This design was run with a modified .lib file in place of the original IHP SG13G2 PDK's. Gate delays, capacitances and power were changed (see the excerpt below), so these are not the results of the original IHP SG13G2. The PDK's .lef, .gds and wire RC files are unchanged.

## src/rtl/dp_execute_stage_pkg.sv

```systemverilog
// Shared constants for the ARM data-processing execute stage.
// Opcode/condition encodings, flag bit positions, datapath widths.
package dp_execute_stage_pkg;

    localparam int DATA_W    = 32;
    localparam int REG_IDX_W = 4;

    localparam logic [3:0] OP_AND = 4'h0;
    localparam logic [3:0] OP_EOR = 4'h1;
    localparam logic [3:0] OP_SUB = 4'h2;
    localparam logic [3:0] OP_RSB = 4'h3;
    localparam logic [3:0] OP_ADD = 4'h4;
    localparam logic [3:0] OP_ADC = 4'h5;
    localparam logic [3:0] OP_SBC = 4'h6;
    localparam logic [3:0] OP_RSC = 4'h7;
    localparam logic [3:0] OP_TST = 4'h8;
    localparam logic [3:0] OP_TEQ = 4'h9;
    localparam logic [3:0] OP_CMP = 4'hA;
    localparam logic [3:0] OP_CMN = 4'hB;
    localparam logic [3:0] OP_ORR = 4'hC;
    localparam logic [3:0] OP_MOV = 4'hD;
    localparam logic [3:0] OP_BIC = 4'hE;
    localparam logic [3:0] OP_MVN = 4'hF;

    localparam logic [3:0] COND_EQ = 4'h0;
    localparam logic [3:0] COND_NE = 4'h1;
    localparam logic [3:0] COND_CS = 4'h2;
    localparam logic [3:0] COND_CC = 4'h3;
    localparam logic [3:0] COND_MI = 4'h4;
    localparam logic [3:0] COND_PL = 4'h5;
    localparam logic [3:0] COND_VS = 4'h6;
    localparam logic [3:0] COND_VC = 4'h7;
    localparam logic [3:0] COND_HI = 4'h8;
    localparam logic [3:0] COND_LS = 4'h9;
    localparam logic [3:0] COND_GE = 4'hA;
    localparam logic [3:0] COND_LT = 4'hB;
    localparam logic [3:0] COND_GT = 4'hC;
    localparam logic [3:0] COND_LE = 4'hD;
    localparam logic [3:0] COND_AL = 4'hE;
    localparam logic [3:0] COND_NV = 4'hF;

    localparam int N_BIT = 3;
    localparam int Z_BIT = 2;
    localparam int C_BIT = 1;
    localparam int V_BIT = 0;

    // Compare/test ops only touch flags, never the register file.
    function automatic logic is_test_op(input logic [3:0] op);
        return op[3:2] == 2'b10;
    endfunction

endpackage

```

## src/rtl/dp_execute_stage_if.sv

```systemverilog
// Upstream operand and writeback handshake bundle of the execute stage.
// master: producer/consumer side (drives in_*, out_ready); slave: stage.
interface dp_execute_stage_if;
    import dp_execute_stage_pkg::*;

    logic                 in_valid;
    logic                 in_ready;
    logic [3:0]           opcode;
    logic [3:0]           cond;
    logic                 s_bit;
    logic [DATA_W-1:0]    rn_data;
    logic [DATA_W-1:0]    shifter_operand;
    logic                 shifter_carry;
    logic [REG_IDX_W-1:0] rd_idx;

    logic                 out_valid;
    logic                 out_ready;
    logic [DATA_W-1:0]    out_result;
    logic [REG_IDX_W-1:0] out_rd_idx;
    logic                 out_wr_en;

    modport master (
        output in_valid, opcode, cond, s_bit,
        output rn_data, shifter_operand,
        output shifter_carry, rd_idx, out_ready,
        input  in_ready, out_valid, out_result,
        input  out_rd_idx, out_wr_en
    );

    modport slave (
        input  in_valid, opcode, cond, s_bit,
        input  rn_data, shifter_operand,
        input  shifter_carry, rd_idx, out_ready,
        output in_ready, out_valid, out_result,
        output out_rd_idx, out_wr_en
    );

endinterface

```

## src/rtl/dp_execute_stage_cond_eval.sv

```systemverilog
// ARM condition-field evaluator (combinational).
// Ports: cond[3:0], nzcv[3:0] in; pass out. 1111 never passes.
module cond_eval
    import dp_execute_stage_pkg::*;
(
    input  logic [3:0] cond,
    input  logic [3:0] nzcv,
    output logic       pass
);

    logic n, z, c, v;

    assign n = nzcv[N_BIT];
    assign z = nzcv[Z_BIT];
    assign c = nzcv[C_BIT];
    assign v = nzcv[V_BIT];

    always_comb begin
        pass = 1'b0;
        unique case (cond)
            COND_EQ: pass = z;
            COND_NE: pass = !z;
            COND_CS: pass = c;
            COND_CC: pass = !c;
            COND_MI: pass = n;
            COND_PL: pass = !n;
            COND_VS: pass = v;
            COND_VC: pass = !v;
            COND_HI: pass = c && !z;
            COND_LS: pass = !c || z;
            COND_GE: pass = n == v;
            COND_LT: pass = n != v;
            COND_GT: pass = !z && (n == v);
            COND_LE: pass = z || (n != v);
            COND_AL: pass = 1'b1;
            COND_NV: pass = 1'b0;
        endcase
    end

endmodule

```

## src/rtl/dp_execute_stage.sv

```systemverilog
// Registered ARM data-processing execute stage; owns the NZCV flags.
// Ports: clk, rst_n, bus (slave handshake), flags_wr_en/data, flags_nzcv, c_flag.
module dp_execute_stage
    import dp_execute_stage_pkg::*;
(
    input  logic            clk,
    input  logic            rst_n,
    dp_execute_stage_if.slave bus,
    input  logic            flags_wr_en,
    input  logic [3:0]      flags_wr_data,
    output logic [3:0]      flags_nzcv,
    output logic            c_flag
);

    logic                 out_valid_q;
    logic [DATA_W-1:0]    out_result_q, out_result_d;
    logic [REG_IDX_W-1:0] out_rd_idx_q;
    logic                 out_wr_en_q, out_wr_en_d;
    logic [3:0]           nzcv_q, nzcv_d;

    logic              accept;
    logic              cond_pass;
    logic              arith;
    logic [DATA_W-1:0] a, b, logic_res, alu_res;
    logic              cin;
    logic [DATA_W:0]   sum;

    assign bus.in_ready = !out_valid_q || bus.out_ready;
    assign accept       = bus.in_valid && bus.in_ready;

    cond_eval u_cond (
        .cond (bus.cond),
        .nzcv (nzcv_q),
        .pass (cond_pass)
    );

    // Arithmetic ops are mapped onto one adder: a + b + cin,
    // with reverse/subtract forms swapping and inverting operands.
    always_comb begin
        arith     = 1'b0;
        a         = bus.rn_data;
        b         = bus.shifter_operand;
        cin       = 1'b0;
        logic_res = '0;
        unique case (bus.opcode)
            OP_AND, OP_TST: logic_res = bus.rn_data & bus.shifter_operand;
            OP_EOR, OP_TEQ: logic_res = bus.rn_data ^ bus.shifter_operand;
            OP_ORR: logic_res = bus.rn_data | bus.shifter_operand;
            OP_MOV: logic_res = bus.shifter_operand;
            OP_BIC: logic_res = bus.rn_data & ~bus.shifter_operand;
            OP_MVN: logic_res = ~bus.shifter_operand;
            OP_SUB, OP_CMP: begin
                arith = 1'b1;
                b     = ~bus.shifter_operand;
                cin   = 1'b1;
            end
            OP_RSB: begin
                arith = 1'b1;
                a     = bus.shifter_operand;
                b     = ~bus.rn_data;
                cin   = 1'b1;
            end
            OP_ADD, OP_CMN: arith = 1'b1;
            OP_ADC: begin
                arith = 1'b1;
                cin   = nzcv_q[C_BIT];
            end
            OP_SBC: begin
                arith = 1'b1;
                b     = ~bus.shifter_operand;
                cin   = nzcv_q[C_BIT];
            end
            OP_RSC: begin
                arith = 1'b1;
                a     = bus.shifter_operand;
                b     = ~bus.rn_data;
                cin   = nzcv_q[C_BIT];
            end
        endcase
    end

    assign sum     = {1'b0, a} + {1'b0, b} + {{DATA_W{1'b0}}, cin};
    assign alu_res = arith ? sum[DATA_W-1:0] : logic_res;

    always_comb begin
        nzcv_d        = nzcv_q;
        nzcv_d[N_BIT] = alu_res[DATA_W-1];
        nzcv_d[Z_BIT] = alu_res == '0;
        if (arith) begin
            nzcv_d[C_BIT] = sum[DATA_W];
            // Overflow: same-sign operands giving a different-sign sum.
            nzcv_d[V_BIT] = (a[DATA_W-1] == b[DATA_W-1])
                         && (sum[DATA_W-1] != a[DATA_W-1]);
        end else begin
            nzcv_d[C_BIT] = bus.shifter_carry;
        end
    end

    assign out_result_d = cond_pass ? alu_res : '0;
    assign out_wr_en_d  = cond_pass && !is_test_op(bus.opcode);

    always_ff @(posedge clk) begin
        if (!rst_n) begin
            out_valid_q  <= 1'b0;
            out_result_q <= '0;
            out_rd_idx_q <= '0;
            out_wr_en_q  <= 1'b0;
            nzcv_q       <= '0;
        end else begin
            if (accept) begin
                out_valid_q  <= 1'b1;
                out_result_q <= out_result_d;
                out_rd_idx_q <= bus.rd_idx;
                out_wr_en_q  <= out_wr_en_d;
            end else if (bus.out_ready) begin
                out_valid_q <= 1'b0;
            end
            // The MSR path has priority over an S-suffixed update.
            if (flags_wr_en) begin
                nzcv_q <= flags_wr_data;
            end else if (accept && cond_pass && bus.s_bit) begin
                nzcv_q <= nzcv_d;
            end
        end
    end

    assign bus.out_valid  = out_valid_q;
    assign bus.out_result = out_result_q;
    assign bus.out_rd_idx = out_rd_idx_q;
    assign bus.out_wr_en  = out_wr_en_q;
    assign flags_nzcv     = nzcv_q;
    assign c_flag         = nzcv_q[C_BIT];

endmodule

```

## src/flat_wrapper.sv

```systemverilog
// flat-port wrapper written by rule: the top's interface ports become plain ports
module dp_execute_stage_flat import dp_execute_stage_pkg::*;
  (clk, rst_n, flags_wr_en, flags_wr_data, flags_nzcv, c_flag, bus_in_valid, bus_opcode, bus_cond, bus_s_bit, bus_rn_data, bus_shifter_operand, bus_shifter_carry, bus_rd_idx, bus_out_ready, bus_in_ready, bus_out_valid, bus_out_result, bus_out_rd_idx, bus_out_wr_en);
  dp_execute_stage_if bus_i ();
  input  logic clk;
  input  logic rst_n;
  input  logic flags_wr_en;
  input  logic [3:0] flags_wr_data;
  output logic [3:0] flags_nzcv;
  output logic c_flag;
  input wire logic [$bits(bus_i.in_valid)-1:0] bus_in_valid;
  input wire logic [$bits(bus_i.opcode)-1:0] bus_opcode;
  input wire logic [$bits(bus_i.cond)-1:0] bus_cond;
  input wire logic [$bits(bus_i.s_bit)-1:0] bus_s_bit;
  input wire logic [$bits(bus_i.rn_data)-1:0] bus_rn_data;
  input wire logic [$bits(bus_i.shifter_operand)-1:0] bus_shifter_operand;
  input wire logic [$bits(bus_i.shifter_carry)-1:0] bus_shifter_carry;
  input wire logic [$bits(bus_i.rd_idx)-1:0] bus_rd_idx;
  input wire logic [$bits(bus_i.out_ready)-1:0] bus_out_ready;
  output wire logic [$bits(bus_i.in_ready)-1:0] bus_in_ready;
  output wire logic [$bits(bus_i.out_valid)-1:0] bus_out_valid;
  output wire logic [$bits(bus_i.out_result)-1:0] bus_out_result;
  output wire logic [$bits(bus_i.out_rd_idx)-1:0] bus_out_rd_idx;
  output wire logic [$bits(bus_i.out_wr_en)-1:0] bus_out_wr_en;
  assign bus_i.in_valid = bus_in_valid;
  assign bus_i.opcode = bus_opcode;
  assign bus_i.cond = bus_cond;
  assign bus_i.s_bit = bus_s_bit;
  assign bus_i.rn_data = bus_rn_data;
  assign bus_i.shifter_operand = bus_shifter_operand;
  assign bus_i.shifter_carry = bus_shifter_carry;
  assign bus_i.rd_idx = bus_rd_idx;
  assign bus_i.out_ready = bus_out_ready;
  assign bus_in_ready = bus_i.in_ready;
  assign bus_out_valid = bus_i.out_valid;
  assign bus_out_result = bus_i.out_result;
  assign bus_out_rd_idx = bus_i.out_rd_idx;
  assign bus_out_wr_en = bus_i.out_wr_en;
  dp_execute_stage u_core (.clk(clk), .rst_n(rst_n), .bus(bus_i), .flags_wr_en(flags_wr_en), .flags_wr_data(flags_wr_data), .flags_nzcv(flags_nzcv), .c_flag(c_flag));
endmodule
```

## config.mk

```make
export PLATFORM = ihp-sg13g2
export DESIGN_NAME = dp_execute_stage_flat
export DESIGN_NICKNAME = d
export VERILOG_FILES = /design/src/rtl/dp_execute_stage_pkg.sv /design/src/rtl/dp_execute_stage_if.sv /design/src/rtl/dp_execute_stage_cond_eval.sv /design/src/rtl/dp_execute_stage.sv /design/src/flat_wrapper.sv
export SDC_FILE = /design/constraint.sdc
export NUM_CORES = 1
export LEC_CHECK = 0
export BUFFER_PORTS_ARGS = -buffer_cell sg13g2_buf_2
export CAP_MARGIN = 25
export CELL_PAD_IN_SITES_DETAIL_PLACEMENT = 1
export CELL_PAD_IN_SITES_GLOBAL_PLACEMENT = 1
export CORE_UTILIZATION = 45
export CTS_BUF_LIST = sg13g2_buf_16
export DETAILED_ROUTE_END_ITERATION = 8
export LIB_FILES = /design/modified/sg13g2_stdcell_typ_1p20V_25C.lib
export PLACE_DENSITY_LB_ADDON = 0.3
export SETUP_SLACK_MARGIN = 0.4
export SYNTH_ARGS = -nofsm -noshare
export SYNTH_HDL_FRONTEND = slang
export SYNTH_SLANG_ARGS = --single-unit
```

## constraint.sdc

```tcl
create_clock -name clk -period 3.8 [get_ports clk]
set_input_delay 0 -clock clk [delete_from_list [all_inputs] [get_ports clk]]
set_output_delay 0 -clock clk [all_outputs]
set_load 0.01 [all_outputs]
```

## ihp-sg13g2_excerpts/config.mk

```make
# Some lines of ihp-sg13g2/config.mk
# A value set with ?= is a default, which the design's own settings replace.
export DONT_USE_CELLS += \
sg13g2_lgcp_1 \
sg13g2_sighold \
sg13g2_slgcp_1 \
sg13g2_dfrbp_2
export CORE_MARGIN ?= 17.5
export PLACE_DENSITY ?= 0.65
export MIN_ROUTING_LAYER    ?= Metal2
export MAX_ROUTING_LAYER    ?= Metal5
```

## ihp-sg13g2_excerpts/tech.lef

```lef
# Some lines of ihp-sg13g2/lef/sg13g2_tech.lef
LAYER Metal1
  TYPE ROUTING ;
  DIRECTION HORIZONTAL ;
  PITCH 0.42 ;
  WIDTH 0.16 ;
END Metal1
LAYER Metal2
  TYPE ROUTING ;
  DIRECTION VERTICAL ;
  PITCH 0.48 ;
  WIDTH 0.20 ;
END Metal2
LAYER Metal3
  TYPE ROUTING ;
  DIRECTION HORIZONTAL ;
  PITCH 0.42 ;
  WIDTH 0.20 ;
END Metal3
LAYER Metal4
  TYPE ROUTING ;
  DIRECTION VERTICAL ;
  PITCH 0.48 ;
  WIDTH 0.20 ;
END Metal4
LAYER Metal5
  TYPE ROUTING ;
  DIRECTION HORIZONTAL ;
  PITCH 0.42 ;
  WIDTH 0.20 ;
END Metal5
# Some lines of ihp-sg13g2/lef/sg13g2_stdcell.lef
SITE CoreSite
  CLASS CORE ;
  SIZE 0.48 BY 3.78 ;
END CoreSite
```

## ihp-sg13g2_excerpts/setRC.tcl

```tcl
# Some lines of ihp-sg13g2/setRC.tcl
# kohm/um and pF/um, for estimates until the routed wires are extracted.
set_layer_rc -layer Metal2 -resistance 2.53519E-03 -capacitance 1.69121E-04
set_layer_rc -layer Metal3 -resistance 1.54329E-03 -capacitance 1.82832E-04
set_layer_rc -layer Metal4 -resistance 6.31424E-04 -capacitance 1.66454E-04
set_layer_rc -layer Metal5 -resistance 6.84051E-04 -capacitance 8.57431E-05
set_wire_rc -signal -resistance 2.07259E-03 -capacitance 1.73072E-04
set_wire_rc -clock -resistance 2.48603E-03 -capacitance 1.44812E-04
```

## ihp-sg13g2_excerpts/modified/cells.lib

```liberty
/* modified .lib: these are not the original PDK's values */
/* An excerpt, not the whole library; the values are the modified ones that the flow read. It holds,
   for a selection of cell families, the type with the most total area after synthesis of the first
   run. It also covers part of the worst setup path after layout of the first run. Delay tables are
   given for some arcs of that path, cut to the rows and columns near its slews and loads. Where
   several tables fit an arc's edges, the slowest sets its delay; tables that set no delay on this
   path are left out. The other tables are samples, cut to their first index points. Everything else
   is left out. */
/* /design/modified/sg13g2_stdcell_typ_1p20V_25C.lib (modified) */
library (sg13g2_stdcell_typ_1p20V_25C) {
  delay_model : table_lookup;
  capacitive_load_unit (1,pf);
  leakage_power_unit : "1pW";
  time_unit : "1ns";
  voltage_unit : "1V";
  nom_voltage : 1.2;
  power_lut_template (POWER_7x7ds1) {
    variable_1 : input_transition_time;
    variable_2 : total_output_net_capacitance;
  }
  lu_table_template (TIMING_DELAY_7x7ds1) {
    variable_1 : input_net_transition;
    variable_2 : total_output_net_capacitance;
  }
  power_lut_template (passive_POWER_7x1ds1) {
    variable_1 : input_transition_time;
  }
  cell (sg13g2_a21o_1) {
    area : 12.7008;
    pin (X) {
      direction : "output";
      function : "((A1*A2)+B1)";
      timing () {
        related_pin : "A1";
        timing_sense : positive_unate;
        timing_type : combinational;
        when : "!B1";
        cell_fall (TIMING_DELAY_7x7ds1) {
          index_1 ("0.0186, 0.0966");
          index_2 ("0.001, 0.0234, 0.039");
          values ( \
            "0.0984735, 0.166567, 0.204776", \
            "0.130448, 0.199266, 0.237663" \
          );
        }
      }
    }
    pin (A1) {
      direction : "input";
      capacitance : 0.00252735;
    }
    pin (A2) {
      direction : "input";
      capacitance : 0.00261083;
    }
    pin (B1) {
      direction : "input";
      capacitance : 0.00244742;
    }
  }
  cell (sg13g2_a21oi_1) {
    area : 9.072;
    cell_leakage_power : 60.6728;
    pin (Y) {
      direction : "output";
      function : "!((A1*A2)+B1)";
      internal_power () {
        related_pin : "B1";
        rise_power (POWER_7x7ds1) {
          index_1 ("0.0186, 0.0966");
          index_2 ("0.001, 0.0234");
          values ( \
            "0.00264574, 0.00317362", \
            "0.00257561, 0.00288001" \
          );
        }
      }
    }
    pin (A1) {
      direction : "input";
      capacitance : 0.00280295;
    }
    pin (A2) {
      direction : "input";
      capacitance : 0.00283603;
    }
    pin (B1) {
      direction : "input";
      capacitance : 0.00267681;
    }
  }
  cell (sg13g2_and2_1) {
    area : 9.072;
    cell_leakage_power : 104.584;
    pin (X) {
      direction : "output";
      function : "(A*B)";
      timing () {
        related_pin : "A";
        timing_sense : positive_unate;
        timing_type : combinational;
        cell_fall (TIMING_DELAY_7x7ds1) {
          index_1 ("0.0186, 0.0966");
          index_2 ("0.001, 0.0234");
          values ( \
            "0.0445406, 0.0887154", \
            "0.0710506, 0.116327" \
          );
        }
      }
    }
    pin (A) {
      direction : "input";
      capacitance : 0.00289852;
    }
    pin (B) {
      direction : "input";
      capacitance : 0.00289118;
    }
  }
  cell (sg13g2_buf_1) {
    area : 7.2576;
    cell_leakage_power : 47.4363;
    pin (X) {
      direction : "output";
      function : "A";
    }
    pin (A) {
      direction : "input";
      capacitance : 0.0028066;
    }
  }
  cell (sg13g2_buf_2) {
    area : 9.072;
    pin (X) {
      direction : "output";
      function : "A";
      timing () {
        related_pin : "A";
        timing_sense : positive_unate;
        timing_type : combinational;
        cell_rise (TIMING_DELAY_7x7ds1) {
          index_1 ("0.0186, 0.0966");
          index_2 ("0.001, 0.0468");
          values ( \
            "0.0515828, 0.116106", \
            "0.0860277, 0.151545" \
          );
        }
      }
    }
    pin (A) {
      direction : "input";
      capacitance : 0.00324788;
    }
  }
  cell (sg13g2_dfrbpq_1) {
    area : 48.9888;
    cell_leakage_power : 301.204;
    pin (Q) {
      direction : "output";
      function : "IQ";
      timing () {
        related_pin : "CLK";
        timing_sense : non_unate;
        timing_type : rising_edge;
        cell_rise (TIMING_DELAY_7x7ds1) {
          index_1 ("0.0186, 0.0966, 0.174");
          index_2 ("0.001, 0.0234");
          values ( \
            "0.176633, 0.250358", \
            "0.219088, 0.293463", \
            "0.248094, 0.322332" \
          );
        }
      }
    }
    pin (CLK) {
      direction : "input";
      capacitance : 0.00224344;
      internal_power () {
        rise_power (passive_POWER_7x1ds1) {
          index_1 ("0.0186, 0.0966");
          values ( \
            "0.0125934, 0.012153" \
          );
        }
      }
    }
    pin (D) {
      direction : "input";
      capacitance : 0.00114989;
    }
    pin (RESET_B) {
      direction : "input";
      capacitance : 0.00412019;
    }
    ff (IQ,IQN) {
      clear : "RESET_B'";
      clocked_on : "CLK";
      next_state : "D";
    }
  }
  cell (sg13g2_inv_1) {
    area : 5.4432;
    cell_leakage_power : 47.8824;
    pin (Y) {
      direction : "output";
      function : "!(A)";
      timing () {
        related_pin : "A";
        timing_sense : negative_unate;
        timing_type : combinational;
        cell_rise (TIMING_DELAY_7x7ds1) {
          index_1 ("0.0186, 0.0966, 0.174");
          index_2 ("0.001, 0.0234");
          values ( \
            "0.0273511, 0.112913", \
            "0.0529784, 0.169414", \
            "0.0657809, 0.21417" \
          );
        }
      }
    }
    pin (A) {
      direction : "input";
      capacitance : 0.00344094;
    }
  }
  cell (sg13g2_mux2_1) {
    area : 18.144;
    cell_leakage_power : 137.95;
    pin (X) {
      direction : "output";
      function : "(!S*A0)+(S*A1)";
      timing () {
        related_pin : "A0";
        timing_sense : positive_unate;
        timing_type : combinational;
        cell_rise (TIMING_DELAY_7x7ds1) {
          index_1 ("0.0186, 0.0966, 0.174");
          index_2 ("0.001, 0.0234");
          values ( \
            "0.0762072, 0.144328", \
            "0.110464, 0.178905", \
            "0.133775, 0.203078" \
          );
        }
      }
    }
    pin (A0) {
      direction : "input";
      capacitance : 0.00222444;
    }
    pin (A1) {
      direction : "input";
      capacitance : 0.00230769;
    }
    pin (S) {
      direction : "input";
      capacitance : 0.00404025;
    }
  }
  cell (sg13g2_nand2_1) {
    area : 7.2576;
    cell_leakage_power : 42.2477;
    pin (Y) {
      direction : "output";
      function : "!(A*B)";
    }
    pin (A) {
      direction : "input";
      capacitance : 0.00239532;
    }
    pin (B) {
      direction : "input";
      capacitance : 0.00247184;
    }
  }
  cell (sg13g2_nand4_1) {
    area : 10.8864;
    pin (Y) {
      direction : "output";
      function : "!(A*B*C*D)";
      timing () {
        related_pin : "A";
        timing_sense : negative_unate;
        timing_type : combinational;
        cell_fall (TIMING_DELAY_7x7ds1) {
          index_1 ("0.174, 0.3294");
          index_2 ("0.001, 0.0234, 0.039");
          values ( \
            "0.0864475, 0.257333, 0.362511", \
            "0.108855, 0.3084, 0.41881" \
          );
        }
      }
    }
    pin (A) {
      direction : "input";
      capacitance : 0.00238295;
    }
    pin (B) {
      direction : "input";
      capacitance : 0.00249858;
    }
    pin (C) {
      direction : "input";
      capacitance : 0.00251413;
    }
    pin (D) {
      direction : "input";
      capacitance : 0.00248945;
    }
  }
  cell (sg13g2_nor2_1) {
    area : 7.2576;
    cell_leakage_power : 48.0956;
    pin (Y) {
      direction : "output";
      function : "!(A+B)";
    }
    pin (A) {
      direction : "input";
      capacitance : 0.00297987;
    }
    pin (B) {
      direction : "input";
      capacitance : 0.00286068;
    }
  }
  cell (sg13g2_nor2b_1) {
    area : 9.072;
    pin (Y) {
      direction : "output";
      function : "!(A+!B_N)";
      timing () {
        related_pin : "B_N";
        timing_sense : positive_unate;
        timing_type : combinational;
        cell_rise (TIMING_DELAY_7x7ds1) {
          index_1 ("0.174, 0.3294");
          index_2 ("0.001, 0.0234, 0.039");
          values ( \
            "0.156196, 0.318233, 0.42898", \
            "0.193922, 0.356937, 0.467942" \
          );
        }
      }
    }
    pin (A) {
      direction : "input";
      capacitance : 0.00286501;
    }
    pin (B_N) {
      direction : "input";
      capacitance : 0.00222061;
    }
  }
  cell (sg13g2_o21ai_1) {
    area : 9.072;
    cell_leakage_power : 107.644;
    pin (Y) {
      direction : "output";
      function : "!((A1+A2)*B1)";
      timing () {
        related_pin : "A2";
        timing_sense : negative_unate;
        timing_type : combinational;
        cell_rise (TIMING_DELAY_7x7ds1) {
          index_1 ("0.0186, 0.0966, 0.174");
          index_2 ("0.001, 0.0234");
          values ( \
            "0.0555596, 0.205546", \
            "0.0835025, 0.239392", \
            "0.103115, 0.272455" \
          );
        }
      }
      internal_power () {
        related_pin : "B1";
        rise_power (POWER_7x7ds1) {
          index_1 ("0.0186, 0.0966, 0.174");
          index_2 ("0.001, 0.0234");
          values ( \
            "0.00165709, 0.00215961", \
            "0.00150703, 0.00192866", \
            "0.00165211, 0.00178712" \
          );
        }
      }
    }
    pin (A1) {
      direction : "input";
      capacitance : 0.00387728;
    }
    pin (A2) {
      direction : "input";
      capacitance : 0.00384169;
    }
    pin (B1) {
      direction : "input";
      capacitance : 0.00369107;
    }
  }
  cell (sg13g2_or3_1) {
    area : 12.7008;
    cell_leakage_power : 110.95;
    pin (X) {
      direction : "output";
      function : "(A+B+C)";
      timing () {
        related_pin : "B";
        timing_sense : positive_unate;
        timing_type : combinational;
        cell_rise (TIMING_DELAY_7x7ds1) {
          index_1 ("0.174, 0.3294");
          index_2 ("0.001, 0.0234, 0.039");
          values ( \
            "0.165749, 0.255636, 0.312618", \
            "0.214653, 0.307597, 0.364873" \
          );
        }
      }
    }
    pin (A) {
      direction : "input";
      capacitance : 0.00246452;
    }
    pin (B) {
      direction : "input";
      capacitance : 0.00240125;
    }
    pin (C) {
      direction : "input";
      capacitance : 0.00228293;
    }
  }
  cell (sg13g2_tiehi) {
    area : 7.2576;
    cell_leakage_power : 30.1944;
    pin (L_HI) {
      direction : "output";
      function : "1";
    }
  }
  cell (sg13g2_xnor2_1) {
    area : 14.5152;
    cell_leakage_power : 175.29;
    pin (Y) {
      direction : "output";
      function : "!(A^B)";
      timing () {
        related_pin : "A";
        timing_sense : non_unate;
        timing_type : combinational;
        cell_fall (TIMING_DELAY_7x7ds1) {
          index_1 ("0.0966, 0.174, 0.3294");
          index_2 ("0.001, 0.0234");
          values ( \
            "0.104161, 0.24372", \
            "0.129521, 0.286749", \
            "0.164542, 0.357984" \
          );
        }
      }
    }
    pin (A) {
      direction : "input";
      capacitance : 0.00539692;
    }
    pin (B) {
      direction : "input";
      capacitance : 0.00488478;
    }
  }
}
```

(results with the modified .lib)
Yosys cells after proc, flatten, opt, wreduce, memory -nomap -nowiden --
Cells that the tools add are included.
Storage, ports and cells: register bits 42, word-level logic and storage cells 93
Operators by class: add/subtract/negate cells 2, equal/unequal tests 35, mux-type cells 14, bitwise operators 6, reductions and logical operators 30
Operator list (count):
- 32-bit one-hot mux with 6 select lines | 1
- 32-bit two-way mux | 3
- 32-bit bitwise AND | 2
- 4-bit equality test, second input constant | 16
- 32-bit inverter | 2
- 32-bit one-hot mux with 2 select lines | 1
- 32-bit by 32-bit adder with 33-bit output | 1
- 33-bit by 1-bit adder with 33-bit output | 1
- 4-bit by 3-bit equality test with 1-bit output, second input constant | 8
- 32-bit logical NOT | 1
- 32-bit OR | 1
- 32-bit XOR | 1
- 4-bit by 2-bit equality test with 1-bit output, second input constant | 4
- 1-bit one-hot mux with 16 select lines | 1
- 3-bit OR reduction | 3
- 4-bit by 1-bit equality test with 1-bit output, second input constant | 2
- 4-bit logical NOT | 2
- 4-bit two-way mux | 2
- 8-bit OR reduction | 1
- 1-bit logical AND | 7
- 1-bit logical NOT | 6
- 2-bit nonzero test | 3
- 2-bit OR reduction | 3
- 1-bit two-way mux | 5
- other kinds (6) | 10

Depth between registers and ports, before layout --
Gate-level depths: netlist of the first run.
depth in word-level cells 10, gate-level depth with buffers 21, gate-level depth less buffers 15

Hierarchy --
From an unflattened synthesis of the first run, not the netlist that was laid out.
Second synthesis, totals: cells, all modules 1410, area total of the unflattened synthesis 14904.0 µm²
Modules (own cells, without submodules):
- dp_execute_stage | times used 1, cells an instance 1386, area an instance 14644.6 µm²
- cond_eval | times used 1, cells an instance 24, area an instance 259.5 µm²

Worst setup path after synthesis of the first run --
OpenSTA, ideal clock, no wires.
path type input port to flip-flop, start in bus_opcode[1], end reg u_core.out_result_q[18] (netlist: u_core.bus.out_result[18]), library setup time 132 ps, arrival 2688 ps, data required time 3668 ps, slack 979 ps, stages on the path 18, path buffers 3, cells stage by stage buf_2 > nor2b_1 > buf_1 > and4_1 > or3_1 > or3_1 > a221oi_1 > or4_1 > buf_4 > a221oi_1 > or4_1 > a221oi_1 > nand4_1 > a221oi_1 > nor3_1 > xor2_1 > o21ai_1 > a21o_1
On the way: longest elaborated chain between the ends 7, elaborated cells between the ends (all ways) 32, those cells by class add/sub (2); eq/ne (15); mux (7); reduce/logical (8)
RTL lines:
- from (decl) | line flat_wrapper.sv:12 | input wire logic [$bits(bus_i.opcode)-1:0] bus_opcode;
- 4-bit by 2-bit equality test with 1-bit output (tied with other cells) | line dp_execute_stage.sv:45 | unique case (bus.opcode)
- 3-bit OR reduction (no source line) or 2-bit OR reduction (tied branches)
- 32-bit one-hot mux with 2 select lines or 32-bit two-way mux (tied branches) | line dp_execute_stage.sv:45
- 32-bit by 32-bit adder with 33-bit output | line dp_execute_stage.sv:82 | assign sum = {1'b0, a} + {1'b0, b} + {{DATA_W{1'b0}}, cin};
- 33-bit by 1-bit adder with 33-bit output | line dp_execute_stage.sv:82
- 32-bit two-way mux * | line dp_execute_stage.sv:83 | assign alu_res = arith ? sum[DATA_W-1:0] : logic_res;
- 32-bit two-way mux * | line dp_execute_stage.sv:99 | assign out_result_d = cond_pass ? alu_res : '0;
- to (signal assigned) | line dp_execute_stage.sv:112 | out_result_q <= out_result_d;
- to (decl) | line dp_execute_stage.sv:16 | logic [DATA_W-1:0] out_result_q, out_result_d;
Every way passes the cells marked *; elsewhere a longest branch is shown, timed or not. A chain may end at the register's enable or synchronous reset.

Final worst setup path of the first run --
start in bus_opcode[1], end reg u_core.nzcv_q[2] (netlist: u_core.flags_nzcv[2])
On the way: longest elaborated chain between the ends 9, elaborated cells between the ends (all ways) 34, those cells by class add/sub (2); eq/ne (15); mux (8); reduce/logical (9)
RTL lines:
- 4-bit by 2-bit equality test with 1-bit output (tied with other cells) | line dp_execute_stage.sv:45
- 3-bit OR reduction (no source line) or 2-bit OR reduction (tied branches)
- 32-bit one-hot mux with 2 select lines or 32-bit two-way mux (tied branches) | line dp_execute_stage.sv:45
- 32-bit by 32-bit adder with 33-bit output | line dp_execute_stage.sv:82
- 33-bit by 1-bit adder with 33-bit output | line dp_execute_stage.sv:82
- 32-bit two-way mux * | line dp_execute_stage.sv:83
- 32-bit logical NOT * | line dp_execute_stage.sv:88 | nzcv_d[Z_BIT] = alu_res == '0;
- 4-bit two-way mux * | line dp_execute_stage.sv:121 | end else if (accept && cond_pass && bus.s_bit) begin
- 4-bit two-way mux * | line dp_execute_stage.sv:119 | if (flags_wr_en) begin
- to (signal assigned) | line dp_execute_stage.sv:120 | nzcv_q <= flags_wr_data;
- to (signal assigned) | line dp_execute_stage.sv:122 | nzcv_q <= nzcv_d;
- to (decl) | line dp_execute_stage.sv:19 | logic [3:0] nzcv_q, nzcv_d;
Every way passes the cells marked *; elsewhere a longest branch is shown, timed or not. The select of a mux whose other input is x is not followed.

Use of the excerpt's cells after synthesis of the first run --
Instances and area:
- dfrbpq_1 | count 42, area 2057.5 µm²
- o21ai_1 | count 180, area 1633.0 µm²
- a21oi_1 | count 162, area 1469.7 µm²
- nand2_1 | count 166, area 1204.8 µm²
- nor2_1 | count 161, area 1168.5 µm²
- buf_1 | count 154, area 1117.7 µm²
- xnor2_1 | count 54, area 783.8 µm²
- a21o_1 | count 31, area 393.7 µm²
- and2_1 | count 43, area 390.1 µm²
- nor2b_1 | count 34, area 308.4 µm²
- inv_1 | count 56, area 304.8 µm²
- mux2_1 | count 15, area 272.2 µm²
- nand4_1 | count 16, area 174.2 µm²
- or3_1 | count 13, area 165.1 µm²
- buf_2 | count 9, area 81.6 µm²
- tiehi | count 1, area 7.3 µm²
- types not in the excerpt (19) | count 389, area 4356.1 µm²
- all cells | count 1526, area 15888.5 µm²

Worst setup path after layout of the first run, arc by arc --
Loads are pin plus wire capacitance. Wire resistance can move a delay away from a plain table lookup.
Start of the path: path type input port to flip-flop, arrival at the input port 0.0000 ns
Arc by arc:
- buf_2 | arc A -> X, edge in and out rise -> rise, wire delay to the input 0.0000 ns, input transition 0.0001 ns, fanout 6, load 0.0306 pF, cell delay 0.0847 ns, arrival at the output 0.0847 ns
- buf_1 | arc A -> X, edge in and out rise -> rise, wire delay to the input 0.0004 ns, input transition 0.0653 ns, fanout 8, load 0.0513 pF, cell delay 0.1959 ns, arrival at the output 0.2810 ns
- nor2b_1 | arc B_N -> Y, edge in and out rise -> rise, wire delay to the input 0.0008 ns, input transition 0.1965 ns, fanout 2, load 0.0097 pF, cell delay 0.2248 ns, arrival at the output 0.5067 ns
- o21ai_1 | arc A1 -> Y, edge in and out rise -> fall, wire delay to the input 0.0001 ns, input transition 0.1244 ns, fanout 1, load 0.0034 pF, cell delay 0.0865 ns, arrival at the output 0.5932 ns
- a22oi_1 | arc A1 -> Y, edge in and out fall -> rise, wire delay to the input 0.0000 ns, input transition 0.0483 ns, fanout 3, load 0.0152 pF, cell delay 0.1596 ns, arrival at the output 0.7529 ns
- or3_1 | arc B -> X, edge in and out rise -> rise, wire delay to the input 0.0002 ns, input transition 0.1747 ns, fanout 3, load 0.0110 pF, cell delay 0.2061 ns, arrival at the output 0.9592 ns
- a221oi_1 | arc A1 -> Y, edge in and out rise -> fall, wire delay to the input 0.0001 ns, input transition 0.0746 ns, fanout 1, load 0.0057 pF, cell delay 0.1061 ns, arrival at the output 1.0654 ns
- buf_2 | arc A -> X, edge in and out fall -> fall, wire delay to the input 0.0001 ns, input transition 0.0991 ns, fanout 2, load 0.0174 pF, cell delay 0.1108 ns, arrival at the output 1.1763 ns
- or4_1 | arc A -> X, edge in and out fall -> fall, wire delay to the input 0.0004 ns, input transition 0.0372 ns, fanout 5, load 0.0306 pF, cell delay 0.3906 ns, arrival at the output 1.5673 ns
- buf_2 | arc A -> X, edge in and out fall -> fall, wire delay to the input 0.0007 ns, input transition 0.1648 ns, fanout 4, load 0.0158 pF, cell delay 0.1281 ns, arrival at the output 1.6961 ns
- a21o_1 | arc A1 -> X, edge in and out fall -> fall, wire delay to the input 0.0001 ns, input transition 0.0374 ns, fanout 7, load 0.0333 pF, cell delay 0.1983 ns, arrival at the output 1.8945 ns
- a221oi_1 | arc B1 -> Y, edge in and out fall -> rise, wire delay to the input 0.0005 ns, input transition 0.1219 ns, fanout 2, load 0.0158 pF, cell delay 0.2824 ns, arrival at the output 2.1774 ns
- buf_1 | arc A -> X, edge in and out rise -> rise, wire delay to the input 0.0003 ns, input transition 0.2722 ns, fanout 2, load 0.0113 pF, cell delay 0.1414 ns, arrival at the output 2.3191 ns
- o21ai_1 | arc A1 -> Y, edge in and out rise -> fall, wire delay to the input 0.0002 ns, input transition 0.0556 ns, fanout 3, load 0.0127 pF, cell delay 0.1053 ns, arrival at the output 2.4246 ns
- and2_1 | arc A -> X, edge in and out fall -> fall, wire delay to the input 0.0001 ns, input transition 0.0876 ns, fanout 1, load 0.0051 pF, cell delay 0.0762 ns, arrival at the output 2.5008 ns
- a221oi_1 | arc A2 -> Y, edge in and out fall -> rise, wire delay to the input 0.0000 ns, input transition 0.0239 ns, fanout 1, load 0.0122 pF, cell delay 0.2358 ns, arrival at the output 2.7367 ns
- xnor2_1 | arc A -> Y, edge in and out rise -> fall, wire delay to the input 0.0002 ns, input transition 0.2270 ns, fanout 1, load 0.0035 pF, cell delay 0.1606 ns, arrival at the output 2.8975 ns
- a221oi_1 | arc B1 -> Y, edge in and out fall -> rise, wire delay to the input 0.0000 ns, input transition 0.0833 ns, fanout 2, load 0.0104 pF, cell delay 0.2169 ns, arrival at the output 3.1144 ns
- nand4_1 | arc A -> Y, edge in and out rise -> fall, wire delay to the input 0.0001 ns, input transition 0.2089 ns, fanout 1, load 0.0074 pF, cell delay 0.1420 ns, arrival at the output 3.2565 ns
- o21ai_1 | arc A2 -> Y, edge in and out fall -> rise, wire delay to the input 0.0001 ns, input transition 0.1178 ns, fanout 1, load 0.0038 pF, cell delay 0.1091 ns, arrival at the output 3.3656 ns
At the end point: arrival 3.3657 ns, data required time 3.8046 ns, slack 0.4390 ns

(results with the modified .lib)
==> metrics.csv, run 1 <==
stage;metric;value;unit
synth;synth.largest_area_cell;dfrbpq_1;
worst_setup_path;required;3.80;ns
drt;wl_metal2;25560;um
timing;drv_fanout;0;
placed_design;pre_cts_ws;0.2032;ns
flow_run;cap_violations;0;
clock_network;cts.sinks;42;
drt;avgRoutedWirePerCell;30.91;um
global_route;grt_max_degree;9;
floorplan;io_pins;131;
synth;ys_ff_latch;42;
clock_network;clock-root-buffer;buf_16;
worst_setup_path;reg2reg_depth;17;
timing;skew;0.001806;ns
worst_hold_path;min_path_cells;3;
final_layout;final_nets;1835;
global_route;grt-ovfl-total;0;
worst_setup_path;worst-setup-path-type;in -> reg;
clock_network;clkLatencyLatePin;0.16;ns
clock_network;cts_max_level;3;
timing;hold_viol;0;
worst_setup_path;cp-start-kind;input port;
drt;dr_wl_metal4;5006;um
timing;setup_violations;0;
synth;yosys_warnings;1;
drt;drt_iter0_drc;961;
run_status;status;complete, no violations;
clock_network;path_clk_slew;0.02;ns
global_route;groute.usage.overall;14.00;%
floorplan;core_area;34670;sq um
drt;drc;0;
worst_setup_path;critPathBufInv;5;
floorplan;taps;0;
worst_setup_path;path_max_fanout;8;
drt;postRouteAntennaNets;0;
placed_design;dp_hpwl;44170;um
drt;firstDrtPassIters;5;
synth;ys_top_cells_by_area;dfrbpq_1 13%, o21ai_1 10%, a21oi_1 9.2%;
clock_network;clockBufferDepth;2;
global_route;antenna_found_initial;0;
worst_setup_path;crit_slowest_cell;or4_1;
worst_hold_path;worstHoldEndpoint;u_core.bus.out_rd_idx[2];
worst_setup_path;end_kind;flip-flop;
worst_setup_path;regToRegStartpoint;u_core.flags_nzcv[1];
timing;tightest_slew;0.4611;ns
worst_hold_path;min-delay-start;bus_rd_idx[2];
floorplan;die_h;222.9;um
timing;relSlewSlack;81.61;%
pwr;vdd_drop_max;4701;uV
timing;fmax;297.5;MHz
synth;syn_area;15890;sq um
worst_setup_path;crit_chain;buf_2 > buf_1 > nor2b_1 > o21ai_1 > a22oi_1 > or3_1 > a221oi_1 > buf_2 > or4_1 > buf_2 > a21o_1 > a221oi_1 > buf_1 > o21ai_1 > and2_1 > a221oi_1 > xnor2_1 > a221oi_1 > nand4_1 > o21ai_1;
drt;wl_metal3;23580;um
timing;finalMaxSlewViolations;0;
final_layout;multi_input_area;12370;sq um
synth;yosysSeqAreaShare;12.95;%
worst_setup_path;critPathMostFrequentCell;a221oi_1;
worst_setup_path;max_stage_delay;0.39;ns
worst_setup_path;critPathTopFamily;compound AO/OA/AOI/OAI gates;
clock_network;postCtsHoldBufs;0;
floorplan;start_util;45.83;%
final_layout;regArea;2058;sq um
clock_network;cts_tree;done;
timing;min_period;3.361;ns
worst_hold_path;holdCritPathClass;in -> reg;
global_route;grt_pass1_wl;82230;um
synth;postSynthAreaPerCell;10.41;sq um
pwr;leakage;480.1;nW
synth;synth_flop_cell;dfrbpq_1;
floorplan;std_cell_rows;49;
drt;dr_total_vias;12432;
final_layout;drive_above_1_share;10.45;%
worst_setup_path;reg2reg_to;u_core.flags_nzcv[2];
floorplan;die_area;49690;sq um
final_layout;antennaDiodeCount;0;
pwr;p_per_area;126.2;nW/um^2
synth;ys_types;35;
clock_network;numCtsBuffers;9;
timing;setup_ws;0.4390;ns
timing;fin_crit_sh;88.45;%
timing;hold_ws;0.02450;ns
global_route;grt_pass1_vias;11960;
final_layout;areaGrowthSynthToFinish;14.53;%
timing;setup_tns;0;ns
drt;vias_per_cell;7.096;
worst_setup_path;worstPathArrival;3.37;ns
placed_design;gp_congestion;0.5265;
final_layout;fillers;2848;
synth;syn_inst;1526;
worst_setup_path;regToRegSetupSlack;0.53;ns
floorplan;dieWidth;222.9;um
drt;wl;54160;um
synth;netlist.area_leader.share;12.95;%
placed_design;port_buffers;130;
timing;rsz0062_at_grt;true;
-- final cells by class --
class / count / area share, %
multi-input combinational: 1261 / 67.96
timing repair buffer: 335 / 14.92
inverter: 57 / 1.715
clock buffer: 9 / 2.243
sequential: 42 / 11.30
tie: 42 / 1.675
clock inverter: 6 / 0.1794
-- layer usage --
metal   track usage (%)  part of all wire, %
Metal2            34.81                   47
Metal3            21.40                   44
Metal4            1.238                  9.2
Metal5                0                0.031
-- report_power, final --
group | internal (mW) | total [mW] | switching [mW]
clock network | 0.414 | 0.564 | 0.149
logic | 0.408 | 0.991 | 0.583
registers | 0.728 | 0.741 | 0.0131
total | 1.55 | 2.30 | 0.746
-- cell usage in the layout, fill, tap and decap left out, types with 54 or more instances in the layout --
master / n
buf_1: 181
o21ai_1: 180
nand2_1: 166
a21oi_1: 160
nor2_1: 160
buf_2: 153
nand3_1: 73
a221oi_1: 70
nor3_1: 65
inv_1: 62
xnor2_1: 54
a22oi_1: 54
-- through the flow --
step | power (mW) | instances | utilization, % | instance area, sq um
after CTS | 2.246 | 1728 | 51.66 | 17910
after global placement | 1.646 | 1711 | 50.33 | 17450
after floorplan | 1.383 | 1567 | - | 16190
after detailed placement | 1.676 | 1711 | 50.33 | 17450
after global routing | 2.402 | 1752 | 52.49 | 18200
final | 2.296 | 1752 | 52.49 | 18200
-- Yosys cell counts, types with 43 or more instances --
master	number
a221oi_1	70
a22oi_1	54
a21oi_1	162
o21ai_1	180
nor3_1	70
and2_1	43
nand3_1	73
xnor2_1	54
nand2_1	166
nor2_1	161
inv_1	56
buf_1	154
-- state kept, by name (all words and copies together) (netlist names) --
name and flops:
u_core.flags_nzcv 4, u_core.bus.out_rd_idx 4, u_core.bus.out_wr_en 1, u_core.bus.out_result 32, u_core.bus.out_valid 1
-- worst min-delay path: stages --
cell	delay [ns]
buf_2	0.05
nand2_1	0.03
a21oi_1	0.06
-- kinds of logic after synthesis --
group / Yosys count / share of synthesized area (%)
AND/OR/NAND/NOR: 680 / 37.00
XOR/XNOR: 67 / 6.121
other: 1 / 0.04568
AO/OA/AOI/OAI: 498 / 32.18
multiplexers: 16 / 1.953
flip-flops: 42 / 12.95
buffers and inverters: 222 / 9.752
-- worst max path at each step --
stage / startpoint / to / slack (ns) / depth (start not counted)
6_report: bus_opcode[1] / u_core.flags_nzcv[2] / 0.44 / 20
3_3_place_gp: bus_opcode[0] / u_core.bus.out_result[18] / 0.34 / 19
5_1_grt: bus_opcode[1] / u_core.flags_nzcv[2] / 0.26 / 20
4_1_cts: bus_opcode[0] / u_core.flags_nzcv[2] / 0.41 / 20
3_5_place_dp: bus_opcode[0] / u_core.flags_nzcv[2] / 0.20 / 19
2_1_floorplan: bus_opcode[1] / u_core.bus.out_result[18] / 0.98 / 18
-- repair_timing --
action	in CTS	in global routing
gates resized for setup	1	17
endpoints found under the setup margin	2	6
setup buffers	2	24
pin swaps	1	18
Power figures use the tool's default switching activity.
==> run 2: changes to the inputs <==
==> constraint.sdc (replaced) <==
create_clock -name clk -period 3.2 [get_ports clk]
set_input_delay 0.32 -clock clk [delete_from_list [all_inputs] [get_ports clk]]
set_output_delay 0.32 -clock clk [all_outputs]
set_load 0.01 [all_outputs]
(results with the modified .lib)
==> run 2 against run 1 <==
Net effect:
- highest routed layer unchanged
- the flow now finishes with violations (negative setup slack)
- utilization up 7.4 points
- first-iteration DRC count up 53%
- global-route usage up 2.2 points
- hold slack better by 0.30 ns
- sequential cell count unchanged
- critical path type unchanged
==> metrics.csv, run 2 (synthesis results as in run 1) <==
stage;metric;value;unit;change
run_status;status;complete, but fails checks;;
run_status;violations;negative setup slack;;
worst_setup_path;crit_chain;buf_16 > o21ai_1 > buf_2 > buf_8 > nand3_1 > a22oi_1 > or3_1 > a221oi_1 > or4_1 > a221oi_1 > or4_1 > buf_1 > xnor2_1 > nor2_1 > nor4_2 > buf_2 > nand4_1 > nor4_2 > buf_2 > nand4_1 > o21ai_1;;
worst_setup_path;regToRegStartpoint;u_core.flags_nzcv[1];;
drt;dr_total_vias;14354;;+15%
worst_setup_path;required;3.20;ns;-0.60 ns
final_layout;areaGrowthSynthToFinish;30.61;%;
placed_design;port_buffers;130;;unchanged
global_route;grt_pass1_wl;94550;um;+15%
final_layout;largest_reg_flops;32;;unchanged
clock_network;clock-root-buffer;buf_16;;
floorplan;taps;0;;unchanged
timing;fmax;277.6;MHz;
floorplan;start_util;45.83;%;unchanged
worst_setup_path;critPathMostFrequentCell;buf_2;;
pwr;leakage;382.3;nW;-20%
clock_network;path_clk_slew;0.02;ns;about the same
global_route;grt-ovfl-total;0;;unchanged
placed_design;gp_congestion;0.5596;;+6.3%
worst_setup_path;cp-start-kind;input port;;
clock_network;cts.sinks;42;;unchanged
drt;postRouteAntennaNets;0;;unchanged
global_route;grt_max_degree;9;;unchanged
pwr;p_per_area;148.7;nW/um^2;+18%
final_layout;fillers;2832;;-0.56%
timing;hold_ws;0.3219;ns;+0.2974 ns
global_route;groute.usage.overall;16.21;%;+2.2 points
timing;relSlewSlack;81.70;%;+0.091 points
timing;setup_violations;13;;+13
final_layout;final_nets;2086;;+14%
timing;setup_ws;-0.4029;ns;-0.8419 ns
floorplan;io_pins;131;;unchanged
floorplan;core_area;34670;sq um;unchanged
pwr;vdd_drop_max;4203;uV;-11%
placed_design;dp_hpwl;47220;um;+6.9%
timing;min_period;3.603;ns;
floorplan;dieWidth;222.9;um;unchanged
timing;rsz0062_at_grt;true;;
final_layout;final_common_cell;buf_1;;
timing;skew;0.006523;ns;+0.004717 ns
timing;finalMaxSlewViolations;0;;unchanged
drt;drt_iter0_drc;1470;;+53%
clock_network;postCtsHoldBufs;0;;unchanged
clock_network;clockBufferDepth;2;;unchanged
pwr;total_power;3.086;mW;+34%
drt;wl;66380;um;+23%
worst_setup_path;worst-setup-path-type;in -> reg;;
floorplan;die_h;222.9;um;unchanged
worst_hold_path;holdCritPathClass;reg -> reg;;
final_layout;fin_cells;2003;;+14%
global_route;antenna_found_initial;0;;unchanged
worst_setup_path;cp-startpoint;bus_opcode[2];;
drt;drc;0;;unchanged
worst_setup_path;critPathTopFamily;simple AND/OR/NAND/NOR gates;;
worst_setup_path;path_max_fanout;4;;-4
clock_network;numCtsBuffers;9;;unchanged
clock_network;cts_tree;done;;
timing;drv_fanout;0;;unchanged
worst_hold_path;min-delay-start;u_core.bus.out_rd_idx[3];;
worst_setup_path;worstPathArrival;3.61;ns;+0.24 ns
placed_design;dpl.cell_count;1918;;+12%
final_layout;antennaDiodeCount;0;;unchanged
drt;firstDrtPassIters;5;;unchanged
final_layout;drive_above_1_share;15.13;%;+4.7 points
drt;avgRoutedWirePerCell;33.14;um;+7.2%
clock_network;clkLatencyLatePin;0.16;ns;about the same
flow_run;cap_violations;0;;unchanged
worst_setup_path;end_kind;flip-flop;;
timing;tightest_slew;0.4588;ns;-0.002272 ns
timing;setup_tns;-2.901;ns;-2.901 ns
placed_design;pre_cts_ws;-0.5071;ns;-0.7103 ns
worst_setup_path;critPathBufInv;6;;+1
timing;hold_viol;0;;unchanged
floorplan;std_cell_rows;49;;unchanged
worst_setup_path;crit_slowest_cell;or4_1;;
worst_setup_path;max_stage_delay;0.36;ns;-0.03 ns
final_layout;final_cell_mix;367 x buf_1, 194 x buf_2, 180 x o21ai_1;;
floorplan;die_area;49690;sq um;unchanged
global_route;grt_pass1_vias;13193;;+10%
clock_network;cts_max_level;3;;unchanged
drt;vias_per_cell;7.166;;+0.99%
timing;fin_crit_sh;112.6;%;
[run 2: worst register-to-register path, stage by stage (launching register included)]
cell      delay [ns]
dfrbpq_1        0.23
nand3b_1        0.06
a22oi_1         0.13
or3_1           0.24
a221oi_1        0.26
or4_1           0.27
buf_2           0.14
a21oi_2         0.08
buf_1           0.08
buf_2           0.08
nor4_2          0.20
buf_2           0.15
a21oi_2         0.10
nor3_2          0.12
xor2_1          0.26
nor2_2          0.11
nor4_2          0.23
buf_2           0.13
nand4_1         0.11
o21ai_1         0.11
[run 2: metrics by stage]
step | instance area [sq um] | utilization (%)
floorplan | 16250 | -
detailed placement | 19200 | 55.36
CTS | 20230 | 58.36
global placement | 19200 | 55.36
finish | 20750 | 59.86
global route | 20750 | 59.86
[run 2: cell type report]
class | count | area (sq um) | share of cell area [%]
sequential | 42 | 2058 | 9.913
multi-input combinational | 1261 | 12660 | 60.99
clock buffer | 9 | 408.2 | 1.967
clock inverter | 6 | 32.66 | 0.1574
timing repair buffer | 586 | 4975 | 23.97
inverter | 57 | 317.5 | 1.530
tie | 42 | 304.8 | 1.469
[run 2: timing repair]
item	in CTS	in global routing
pin swaps	60	59
setup endpoints to repair	26	29
cloned	0	0
hold endpoints to repair	0	0
resized for setup	38	71
setup buffers	49	21
[run 2: report_power, final]
part           switching (mW)  internal (mW)
Combinational           0.843          0.665
Sequential             0.0173          0.864
Clock                   0.203          0.493
[run 2: per-layer routing]
metal,wire length [um],part of all wire (%),up-vias,global-route usage (%)
Metal1,-,-,6324,-
Metal3,26720,40,1154,23.05
Metal4,8901,13,14,2.459
Metal2,30650,46,6862,41.46
Metal5,109,0.16,-,0
[run 2: final timing paths]
path                                    to  slack, ns  depth (start not counted)
setup / recovery      u_core.flags_nzcv[2]      -0.40                         21
hold / removal    u_core.bus.out_rd_idx[3]       0.32                          2
setup reg to reg      u_core.flags_nzcv[2]      -0.05                         19
hold reg to reg   u_core.bus.out_rd_idx[3]       0.32                          2
